<file path="config.mk">
export PLATFORM = asap7
export DESIGN_NAME = telemetry_uart_framer
export DESIGN_NICKNAME = d
export VERILOG_FILES = /design/src/rtl/telemetry_uart_framer.sv
export SDC_FILE = /design/constraint.sdc
export NUM_CORES = 1
export LEC_CHECK = 0
export BUFFER_PORTS_ARGS = -buffer_cell BUFx2_ASAP7_75t_R
export CAP_MARGIN = 30
export CORE_AREA = 1 1 10.6 11.7
export CORNER = BC
export CTS_CLUSTER_DIAMETER = 25
export DETAILED_ROUTE_END_ITERATION = 6
export DIE_AREA = 0 0 11.6 12.7
export GPL_TIMING_DRIVEN = 0
export MAX_ROUTING_LAYER = M5
export PLACE_DENSITY_LB_ADDON = 0.15
export SETUP_SLACK_MARGIN = 30.0
export SKIP_CTS_REPAIR_TIMING = 1
export SLEW_MARGIN = 20
export SYNTH_ARGS = -nofsm -noshare
export SYNTH_HDL_FRONTEND = slang
export SYNTH_SLANG_ARGS = --single-unit
</file>
<file path="constraint.sdc">
# times in ps, capacitances in fF
create_clock -name CLK_48MHZ -period 800 [get_ports CLK_48MHZ]
set_input_delay 40 -clock CLK_48MHZ [delete_from_list [all_inputs] [get_ports CLK_48MHZ]]
set_output_delay 40 -clock CLK_48MHZ [all_outputs]
set_load 0.5 [all_outputs]
</file>
<file path="src/rtl/telemetry_uart_framer.sv">
`default_nettype none
// ============================================================================
// Module      : telemetry_uart_framer
// Description : Pulls payload bytes over a valid/ready handshake and frames
//               them as SYNC0, SYNC1, SEQ, payload, CSUM, sent as 8N1 UART.
// Revision    : 1.0 - initial release
// ============================================================================
module telemetry_uart_framer #(
    parameter int         CLKS_PER_BIT = 417,
    parameter int         PAYLOAD_LEN  = 20,
    parameter logic [7:0] SYNC0        = 8'hA5,
    parameter logic [7:0] SYNC1        = 8'h5A
) (
    input  logic        CLK_48MHZ,
    input  logic        RESET,
    input  logic [7:0]  BYTE_IN,
    input  logic        BYTE_VALID,
    output logic        BYTE_READY,
    output logic        TX,
    output logic        BUSY,
    output logic        FRAME_DONE,
    output logic [15:0] FRAME_COUNT
);

    localparam int                  c_BAUD_W    = (CLKS_PER_BIT > 2) ? $clog2(CLKS_PER_BIT) : 1;
    localparam logic [c_BAUD_W-1:0] c_BAUD_LAST = c_BAUD_W'(CLKS_PER_BIT - 1);
    localparam logic [7:0]          c_PLEN      = 8'(PAYLOAD_LEN);

    localparam logic [2:0] c_ST_IDLE    = 3'd0;
    localparam logic [2:0] c_ST_SYNC_A  = 3'd1;
    localparam logic [2:0] c_ST_SYNC_B  = 3'd2;
    localparam logic [2:0] c_ST_SEQ     = 3'd3;
    localparam logic [2:0] c_ST_PAYLOAD = 3'd4;
    localparam logic [2:0] c_ST_CSUM    = 3'd5;

    logic [2:0]          r_state;
    logic [9:0]          r_shift;      // {stop, data[7:0], start}, shifted out LSB first
    logic [c_BAUD_W-1:0] r_baud;
    logic [3:0]          r_bit;
    logic                r_active;
    logic                r_busy;
    logic                r_done;
    logic [15:0]         r_frame_count;
    logic [7:0]          r_seq;
    logic [7:0]          r_csum;
    logic [7:0]          r_pay_cnt;

    logic                w_byte_end;
    logic                w_ready;
    logic                w_hs;
    logic                w_load;
    logic [7:0]          w_load_byte;

    // Final cycle of the current byte's stop bit.
    assign w_byte_end = r_active && (r_bit == 4'd9) && (r_baud == c_BAUD_LAST);

    // The accept slot includes the final stop-bit cycle of the previous byte
    // (SEQ or a payload byte) so a waiting byte follows with no idle gap.
    assign w_ready = ((r_state == c_ST_SEQ) && w_byte_end) ||
                     ((r_state == c_ST_PAYLOAD) && (r_pay_cnt != c_PLEN) &&
                      (!r_active || w_byte_end));
    assign w_hs    = w_ready && BYTE_VALID;

    // Select the next byte to hand to the serialiser, if any.
    always_comb begin
        w_load      = 1'b0;
        w_load_byte = 8'h00;
        case (r_state)
            c_ST_IDLE: begin
                if (BYTE_VALID) begin
                    w_load      = 1'b1;
                    w_load_byte = SYNC0;
                end
            end
            c_ST_SYNC_A: begin
                if (w_byte_end) begin
                    w_load      = 1'b1;
                    w_load_byte = SYNC1;
                end
            end
            c_ST_SYNC_B: begin
                if (w_byte_end) begin
                    w_load      = 1'b1;
                    w_load_byte = r_seq;
                end
            end
            c_ST_SEQ, c_ST_PAYLOAD: begin
                if (w_hs) begin
                    w_load      = 1'b1;
                    w_load_byte = BYTE_IN;
                end else if ((r_state == c_ST_PAYLOAD) && w_byte_end && (r_pay_cnt == c_PLEN)) begin
                    w_load      = 1'b1;
                    w_load_byte = r_csum;
                end
            end
            default: begin
                w_load      = 1'b0;
                w_load_byte = 8'h00;
            end
        endcase
    end

    // 8N1 serialiser: bit timing, shift-out and back-to-back reload.
    always_ff @(posedge CLK_48MHZ) begin
        if (!RESET) begin
            r_shift  <= 10'h3FF;
            r_baud   <= '0;
            r_bit    <= 4'd0;
            r_active <= 1'b0;
        end else begin
            if (r_active) begin
                if (r_baud == c_BAUD_LAST) begin
                    r_baud  <= '0;
                    r_shift <= {1'b1, r_shift[9:1]};
                    if (r_bit == 4'd9) begin
                        r_bit    <= 4'd0;
                        r_active <= 1'b0;
                    end else begin
                        r_bit <= r_bit + 4'd1;
                    end
                end else begin
                    r_baud <= r_baud + c_BAUD_W'(1);
                end
            end
            if (w_load) begin
                r_shift  <= {1'b1, w_load_byte, 1'b0};
                r_baud   <= '0;
                r_bit    <= 4'd0;
                r_active <= 1'b1;
            end
        end
    end

    // Frame sequencing, checksum accumulation and frame bookkeeping.
    always_ff @(posedge CLK_48MHZ) begin
        if (!RESET) begin
            r_state       <= c_ST_IDLE;
            r_busy        <= 1'b0;
            r_done        <= 1'b0;
            r_frame_count <= 16'h0000;
            r_seq         <= 8'h00;
            r_csum        <= 8'h00;
            r_pay_cnt     <= 8'h00;
        end else begin
            r_done <= 1'b0;
            if (w_hs) begin
                r_csum    <= r_csum + BYTE_IN;
                r_pay_cnt <= r_pay_cnt + 8'd1;
            end
            case (r_state)
                c_ST_IDLE: begin
                    if (BYTE_VALID) begin
                        r_state   <= c_ST_SYNC_A;
                        r_busy    <= 1'b1;
                        r_seq     <= r_frame_count[7:0];
                        r_csum    <= r_frame_count[7:0];
                        r_pay_cnt <= 8'h00;
                    end
                end
                c_ST_SYNC_A:  if (w_byte_end) r_state <= c_ST_SYNC_B;
                c_ST_SYNC_B:  if (w_byte_end) r_state <= c_ST_SEQ;
                c_ST_SEQ:     if (w_byte_end) r_state <= c_ST_PAYLOAD;
                c_ST_PAYLOAD: if (w_byte_end && (r_pay_cnt == c_PLEN)) r_state <= c_ST_CSUM;
                c_ST_CSUM: begin
                    if (w_byte_end) begin
                        r_state       <= c_ST_IDLE;
                        r_busy        <= 1'b0;
                        r_done        <= 1'b1;
                        r_frame_count <= r_frame_count + 16'd1;
                    end
                end
                default: r_state <= c_ST_IDLE;
            endcase
        end
    end

    assign BYTE_READY  = w_ready;
    assign TX          = r_active ? r_shift[0] : 1'b1;
    assign BUSY        = r_busy;
    assign FRAME_DONE  = r_done;
    assign FRAME_COUNT = r_frame_count;

endmodule
`default_nettype wire

</file>
==> results of run 1 <==
==> area by class of cell <==
type | count | area [sq um]
fillers | 580 | 40.2
multi-input cells | 279 | 30.4
flip-flops and latches | 68 | 19.8
repair buffers | 30 | 2.19
inverters | 62 | 2.74
plain buffers | 19 | 1.50
clock buffers | 16 | 1.53
well taps | 78 | 2.27
==> layer usage <==
layer | vias to the layer above | track usage [%]
M7 | - | -
M6 | 0 | -
M5 | 0 | 2.91
M4 | 30 | 1.92
M3 | 185 | 17.9
M2 | 2052 | 20.8
M1 | 1560 | -
==> how the worst min path moves through the flow <==
| stage | to | cells past startpoint | slack [ps] |
|---|---|---|---|
| 6_report | r_shift[8] | 4 | 25 |
| 5_1_grt | r_shift[8] | 4 | 21 |
| 4_1_cts | r_shift[8] | 4 | 23 |
| 3_5_place_dp | r_shift[6] | 2 | 46 |
| 3_3_place_gp | r_shift[4] | 2 | 46 |
| 2_1_floorplan | r_shift[2] | 2 | 45 |
==> worst max-delay path: cells and delay by family, from the launching register on <==
| family | cells | cell delay, ps |
|---|---|---|
| simple gates | 3 | 99 |
| flops | 1 | 50 |
| compound gates | 1 | 35 |
| buf+inv | 2 | 31 |
==> registers in the layout, indices dropped and copies added (netlist names) <==
name         cells
r_baud           9
r_seq            8
r_shift          9
FRAME_DONE       1
r_pay_cnt        8
r_csum           8
FRAME_COUNT     16
BUSY             1
r_active         1
r_bit            4
r_state          3
==> cell usage in the layout (no fill, tap or decap), types with 14 or more instances in the layout <==
master	instances
OR2x2	14
XNOR2x2	16
AND3x1	31
NAND2x1	33
AND2x2	18
OR3x1	21
BUFx2	58
INVx1	61
DFFHQNx1	68
OA21x2	15
==> cells by family after synthesis <==
logic type / share of synthesized area [%]
buffers and inverters: 7.79
flip-flops: 36.4
adder cells (fa/ha/maj): 2.33
AND/OR/NAND/NOR: 27.7
XOR/XNOR: 5.62
AO/OA/AOI/OAI: 20.2
==> through the flow <==
step	cells	setup slack (ps)
2_1_floorplan	428	529
3_3_place_gp	536	515
3_5_place_dp	536	515
4_1_cts	552	496
5_1_grt	552	486
6_report	552	496
==> power by group <==
part / switching [mW] / internal, mW / leakage, nW
clock network: 0.0442 / 0.0410 / 1.11
registers: 0.00129 / 0.130 / 10.9
logic: 0.0131 / 0.00993 / 26.3
total: 0.0586 / 0.181 / 38.3
==> results.yml, run 1 <==
outcome:
  status: "finished, final reports clean"
yosys:
  synth_area_sq_um: 54.4
  synth_top_area_share_pct: 36.4
  yosys_warnings: 1
  yosysSeqAreaShare_pct: 36.4
  synth_fp_nets: 442
  synth_flop_cell: "DFFHQNx1"
  post_synth_inst_count: 428
  synth_cell_types: 38
  synth_area_leaders: "DFFHQNx1 (36%), NAND2x1 (5.3%), AND3x1 (5.0%)"
  synth_common_cells: "DFFHQNx1 (68), INVx1 (61), NAND2x1 (33)"
  synth_largest_area_cell: "DFFHQNx1"
  async_reset_ff_share_pct: 0
  syn_avg_cell_area_sq_um: 0.127
  yosysMostFrequentCell: "DFFHQNx1"
  ys_ff_latch: 68
placement:
  post_dp_cell_area_sq_um: 58.9
  place_hpwl_um: 788
  numPortBuffers: 30
  globalplace.congestion: 0.635
sta:
  setup_viol: 0
  skew_ps: 3.70
  drv_slew: 0
  setup_tns_ps: 0
  max_freq_mhz: 3290
  relSlewSlack_pct: 82.4
  rsz0062_at_grt: "no"
  holdWs_ps: 25.2
  period_needed_ps: 304
  fin_crit_sh_pct: 37.9
  final-hold-violation-count: 0
  worst_slew_pin_slew_ps: 56.4
floorplanning:
  num_rows: 39
  die_area_sq_um: 147
  start_util_pct: 54.1
  die_h_um: 12.7
  die_w_um: 11.6
  io_pins: 31
  coreArea_sq_um: 101
cts:
  cts.sinks: 68
  cts-root-buf: "BUFx2"
  cts.path.max_buffers: 2
  cts_buffers: 9
  cts_tree: "built"
  h-tree-depth: 3
  clk_pin_slew_ps: 24
  clkLatencyLatePin_ps: 46
detailed_routing:
  dr_wl_m4_um: 82
  via_count: 3827
  drt_first_pass_iters: 4
  detail_route.vias_per_cell: 6.93
  wl_per_cell_um: 1.88
  dr_wl_m3_um: 512
  drc: 0
  top_layer: "M5"
  first_iter_violations: 113
  antenna_left: 0
  wl_m2_um: 415
  routed_wl_um: 1040
global_route:
  grt_pass1_wl_um: 1700
  grt_pass1_vias: 3631
  gr-usage-all-layers_pct: 11.6
  grt_overflow: 0
  grt_max_degree: 11
setup_path:
  worstPathMaxFanout: 9
  required_ps: 760
  max_stage_delay_ps: 51
  crit_path_start: "r_baud[3]"
  cp-endpoint: "BYTE_READY"
  arrival_ps: 264
  r2r_end: "FRAME_COUNT[14]"
  rr_worst_depth: 8
  cp_cell_sequence: "NAND2x1 > OR5x1 > OR5x1 > AO22x2 > INVx3 > BUFx2"
  ff2ff_setup_slack_ps: 517
  cpMostUsedCell: "OR5x1"
  cp-start-kind: "flop"
  critPathSlowestCell: "OR5x1"
  end_kind: "output port"
  timing.rr.start: "r_bit[1]"
  path_class: "flop to output port"
cells_and_area:
  finalNetCount: 483
  final_core_util_pct: 60.0
  stdcell_area_sq_um: 60.4
  num_antenna_cells: 0
  drive_gt1_share_pct: 34.8
  area_growth_syn_to_layout_pct: 11.0
worst_hold_path:
  hp-class: "input pin to flop"
  worstHoldStart: "BYTE_IN[7]"
power_and_ir_drop:
  leakage_nw: 38.3
  power.total_mw: 0.240
  power.density_mw_per_mm2: 3960
  ir_drop_mv: 1.32
job:
  drv_cap: 0
(Power assumes the default switching activity.)
==> inputs of run 2 (changes only) <==
- clock period: 800 -> 299 ps (I/O delays scaled with it)
==> results.yml, run 2 (synthesized netlist as in run 1, its figures left out) <==
outcome:
  status: "finished, final reports clean"
sta:
  setup_tns_ps: 0
  setup_ws_ps: 18.9
  setup_viol: 0
  skew_ps: 4.38
  fin_crit_sh_pct: 93.7
  worst_slew_pin_slew_ps: 57.0
  relSlewSlack_pct: 82.2
  rsz0062_at_grt: "yes"
  max_freq_mhz: 3570
  period_needed_ps: 280
  final-hold-violation-count: 0
  drv_slew: 0
cells_and_area:
  fill_cells: 538
  finalNetCount: 504
  multi_input_area_sq_um: 30.6
  most-common-layout-cells: "DFFHQNx1 (68), INVx1 (61), BUFx2 (57), NAND2x1 (32), AND3x1 (31)"
  mostFrequentLayoutCell: "DFFHQNx1"
  stdcell_area_sq_um: 62.5
  area_growth_syn_to_layout_pct: 14.8
  largest_reg_flops: 16
  drive_gt1_share_pct: 38.4
  regArea_sq_um: 19.8
  num_antenna_cells: 0
  final_core_util_pct: 62.1
global_route:
  grt_max_degree: 13
  gr-usage-all-layers_pct: 11.9
  grt_overflow: 0
  grt_pass1_vias: 3717
  grt_pass1_wl_um: 1740
detailed_routing:
  drt_first_pass_iters: 3
  antenna_left: 0
  wl_per_cell_um: 1.92
  via_count: 3976
  drc: 0
  detail_route.vias_per_cell: 6.94
  first_iter_violations: 131
  routed_wl_um: 1100
placement:
  place_hpwl_um: 812
  globalplace.congestion: 0.640
  dp_worst_setup_slack_ps: 13.3
  post_dp_cell_area_sq_um: 58.9
  numPortBuffers: 30
worst_hold_path:
  min_to: "r_csum[7]"
  holdPathStages: 3
  hp-class: "input pin to flop"
  worstHoldStart: "RESET"
cts:
  cts-root-buf: "BUFx2"
  h-tree-depth: 3
  cts.path.max_buffers: 2
  clkLatencyLatePin_ps: 48
  cts_buffers: 9
  cts_tree: "built"
  cts.sinks: 68
  clk_pin_slew_ps: 29
power_and_ir_drop:
  leakage_nw: 41.2
  clkPwrFrac_pct: 35.0
  comb_power_share_pct: 9.9
  cellInternalPower_mw: 0.464
  switching_power_mw: 0.174
  power.total_mw: 0.639
  power.density_mw_per_mm2: 10200
  p_sw_share_pct: 27.3
  seq_power_share_pct: 55.1
  ir_drop_mv: 3.99
floorplanning:
  die_w_um: 11.6
  io_pins: 31
  die_h_um: 12.7
  coreArea_sq_um: 101
  start_util_pct: 54.1
  die_area_sq_um: 147
  num_rows: 39
setup_path:
  max_stage_delay_ps: 47
  ff2ff_setup_slack_ps: 19
  cpLargestDelayFamily: "adder cells"
  path_class: "flop to flop"
  required_ps: 339
  critPathSlowestCell: "DFFHQNx1"
  arrival_ps: 321
  worst-path-buf-inv: 3
  cp_cell_sequence: "INVx1 > AND2x2 > FAx1 > INVx1 > FAx1 > INVx1 > FAx1 > MAJx2 > MAJx2 > XNOR2x2 > AND4x1 > AO21x1 > OA21x2"
  timing.rr.start: "r_csum[0]"
  worstPathMaxFanout: 3
  r2r_end: "r_csum[6]"
  end_kind: "flop"
  cp-start-kind: "flop"
  rr_worst_depth: 13
job:
  drv_cap: 0
## run 2: cell types whose count changed in the layout (fill, tap and decap cells not counted), sizes merged
cell	before	now
BUF	65	81
INV	62	67
## run 2: metal layers
layer / GRT usage, % / vias up / routed length, um
M5: 3.30 / 0 / 33
M6: - / 0 / 0
M2: 21.3 / 2169 / 444
M4: 1.73 / 34 / 69
M3: 18.2 / 170 / 553
M1: - / 1603 / -
M7: - / - / 0
## run 2: area by class of cell
| class | instances | share of cell area (%) |
|---|---|---|
| Buffer | 19 | 2.40 |
| Timing Repair inverter | 1 | 0.0933 |
| Multi-Input combinational cell | 279 | 49.0 |
| Clock inverter | 4 | 0.583 |
| Clock buffer | 12 | 1.80 |
| Inverter | 62 | 4.41 |
| Timing Repair Buffer | 50 | 6.32 |
| Tap cell | 78 | 3.64 |
| Sequential cell | 68 | 31.7 |
## run 2: power groups by stage
stage / logic, mW / registers (mW) / clock network [mW]
after global routing: 0.0662 / 0.352 / 0.237
after floorplan: 0.0488 / 0.365 / 0
after global placement: 0.0610 / 0.366 / 0
after CTS: 0.0617 / 0.352 / 0.226
after detailed placement: 0.0615 / 0.366 / 0
final: 0.0631 / 0.352 / 0.224
## run 2: worst min-delay path: stages
cell	delay [ps]
BUFx2	15
AND4x1	14
OR3x1	18
## run 2: stage by stage
stage               std cells  hold WS (ps)
floorplan                 428          33.2
global placement          536          45.6
detailed placement        536          45.7
CTS                       552         -2.29
global route              573         0.152
finish                    573          1.88
## run 2: worst max path at each step
stage	startpoint	to	cells after the start
floorplan	r_csum[0]	r_csum[6]	13
global placement	r_csum[0]	r_csum[6]	13
detailed placement	r_csum[0]	r_csum[6]	13
CTS	r_csum[0]	r_csum[6]	13
global route	r_csum[0]	r_csum[6]	13
finish	r_csum[0]	r_csum[6]	13
==> inputs of run 3 (changes only) <==
- CELL_PAD_IN_SITES_DETAIL_PLACEMENT: not set -> 1
- CELL_PAD_IN_SITES_GLOBAL_PLACEMENT: not set -> 1
- CORE_AREA: 1 1 10.6 11.7 -> 1 1 11.3 12.5
- DIE_AREA: 0 0 11.6 12.7 -> 0 0 12.3 13.5
==> results.yml, run 3 (synthesized netlist as in run 1, its figures left out) <==
sta:
  holdWs_ps: 2.62
  setup_viol: 0
  relSlewSlack_pct: 82.8
  final-hold-violation-count: 0
  max_freq_mhz: 3540
  period_needed_ps: 282
  drv_slew: 0
  worst_slew_pin_slew_ps: 55.0
  rsz0062_at_grt: "yes"
  setup_tns_ps: 0
  skew_ps: 3.81
  fin_crit_sh_pct: 94.5
setup_path:
  max_stage_delay_ps: 45
  ff2ff_setup_slack_ps: 17
  required_ps: 344
  cpLargestDelayFamily: "adder cells"
  path_class: "flop to flop"
  rr_worst_depth: 13
  r2r_end: "r_csum[6]"
  timing.rr.start: "r_csum[0]"
  end_kind: "flop"
  cp-start-kind: "flop"
  worst-path-buf-inv: 3
  critPathSlowestCell: "DFFHQNx1"
  cp_cell_sequence: "INVx1 > AND2x2 > FAx1 > INVx1 > FAx1 > INVx1 > FAx1 > MAJx2 > MAJx2 > XNOR2x2 > AO32x1 > AO21x1 > OA21x2"
  arrival_ps: 327
  worstPathMaxFanout: 3
placement:
  numPortBuffers: 30
  globalplace.congestion: 0.624
  place_hpwl_um: 859
power_and_ir_drop:
  leakage_nw: 42.7
  cellInternalPower_mw: 0.523
  power.density_mw_per_mm2: 11100
  seq_power_share_pct: 50.4
  comb_power_share_pct: 9.0
  p_sw_share_pct: 25.1
  switching_power_mw: 0.175
  ir_drop_mv: 5.83
  clkPwrFrac_pct: 40.6
global_route:
  grt_pass1_wl_um: 1830
  grt_pass1_vias: 3841
  grt_use_m4_pct: 1.98
  grt_busiest_layer: "M2"
  m2_usage_pct: 18.9
  grt_overflow: 0
  gr-usage-all-layers_pct: 11.3
  grt_max_degree: 13
  use_m3_pct: 18.2
floorplanning:
  coreArea_sq_um: 116
  die_area_sq_um: 166
  io_pins: 31
  start_util_pct: 46.8
  die_h_um: 13.5
  die_w_um: 12.3
  num_rows: 42
cts:
  clkLatencyLatePin_ps: 48
  cts-root-buf: "BUFx4"
  clk_pin_slew_ps: 18
  cts.sinks: 68
  cts.path.max_buffers: 2
  h-tree-depth: 3
  cts_tree: "built"
  cts_buffers: 9
cells_and_area:
  largest_reg_flops: 16
  area_growth_syn_to_layout_pct: 16.1
  mostFrequentLayoutCell: "DFFHQNx1"
  num_antenna_cells: 0
  most-common-layout-cells: "DFFHQNx1 (68), INVx1 (60), BUFx2 (44), NAND2x1 (32), AND3x1 (31)"
  drive_gt1_share_pct: 38.4
  finalNetCount: 505
  fill_cells: 827
detailed_routing:
  routed_wl_um: 1170
  drt_first_pass_iters: 5
  via_count: 3965
  wl_per_cell_um: 2.02
  detail_route.vias_per_cell: 6.85
  first_iter_violations: 62
  antenna_left: 0
  drc: 0
worst_hold_path:
  worstHoldStart: "BYTE_IN[1]"
  hp-class: "input pin to flop"
  min_to: "r_csum[1]"
  holdPathStages: 4
outcome:
  status: "finished, final reports clean"
job:
  drv_cap: 0
run 3: changes by cell type in the layout (fill, tap and decap cells not counted), moves of 2 or more:
cell / delta
BUFx4f: -2
BUFx4: +9
BUFx3: +4
BUFx2: -13
run 3: power by group through the flow:
| stage | Sequential [mW] | Clock (mW) | Combinational [mW] |
|---|---|---|---|
| final | 0.353 | 0.284 | 0.0628 |
| after global routing | 0.353 | 0.298 | 0.0656 |
| after CTS | 0.353 | 0.287 | 0.0624 |
| after detailed placement | 0.366 | 0 | 0.0621 |
| after global placement | 0.366 | 0 | 0.0618 |
| after floorplan | 0.365 | 0 | 0.0488 |
run 3: worst max-delay path by stage:
stage | from | end | slack, ps | cells after the start
final | r_csum[0] | r_csum[6] | 17 | 13
after global routing | r_csum[0] | r_csum[6] | 10 | 13
after CTS | r_csum[0] | r_csum[6] | 11 | 13
after detailed placement | r_csum[0] | r_csum[6] | 12 | 13
after global placement | r_csum[0] | r_csum[6] | 15 | 13
after floorplan | r_csum[0] | r_csum[6] | 28 | 13
run 3: cell type report:
type	instances	area [sq um]	area share, %
flip-flops and latches	68	19.8	31.4
inverters	62	2.77	4.38
repair buffers	51	4.08	6.46
multi-input cells	279	30.5	48.3
repair inverters	1	0.0583	0.0923
plain buffers	19	1.57	2.49
well taps	84	2.45	3.87
clock inverters	4	0.350	0.554
clock buffers	11	1.59	2.51
run 3: routing by layer:
layer	share of wire (%)	vias to the layer above	wire length (um)
M4	4.8	31	56
M7	0	-	0
M3	50	153	590
M1	-	1603	-
M2	41	2178	485
M6	0	0	0
M5	3.1	0	36
run 3: stage by stage:
| stage | setup slack, ps | area (sq um) | power, mW | std cells | utilization [%] |
|---|---|---|---|---|---|
| 6_report | 16.6 | 63.2 | 0.699 | 579 | 54.3 |
| 5_1_grt | 9.73 | 63.2 | 0.716 | 579 | 54.3 |
| 4_1_cts | 10.9 | 61.0 | 0.702 | 557 | 52.4 |
| 3_5_place_dp | 12.1 | 59.1 | 0.428 | 542 | 50.8 |
| 3_3_place_gp | 14.7 | 59.1 | 0.427 | 542 | 50.8 |
| 2_1_floorplan | 27.6 | 54.4 | 0.414 | 428 | - |
run 3: worst reg2reg max path, delay by kind of cell (launching register included):
kind	cells	stage delay (ps)
AO/OA/AOI/OAI	3	55
XOR/XNOR	1	26
adder cells (fa/ha/maj)	5	102
buffers and inverters	3	36
flip-flops	1	45
AND/OR/NAND/NOR	1	16
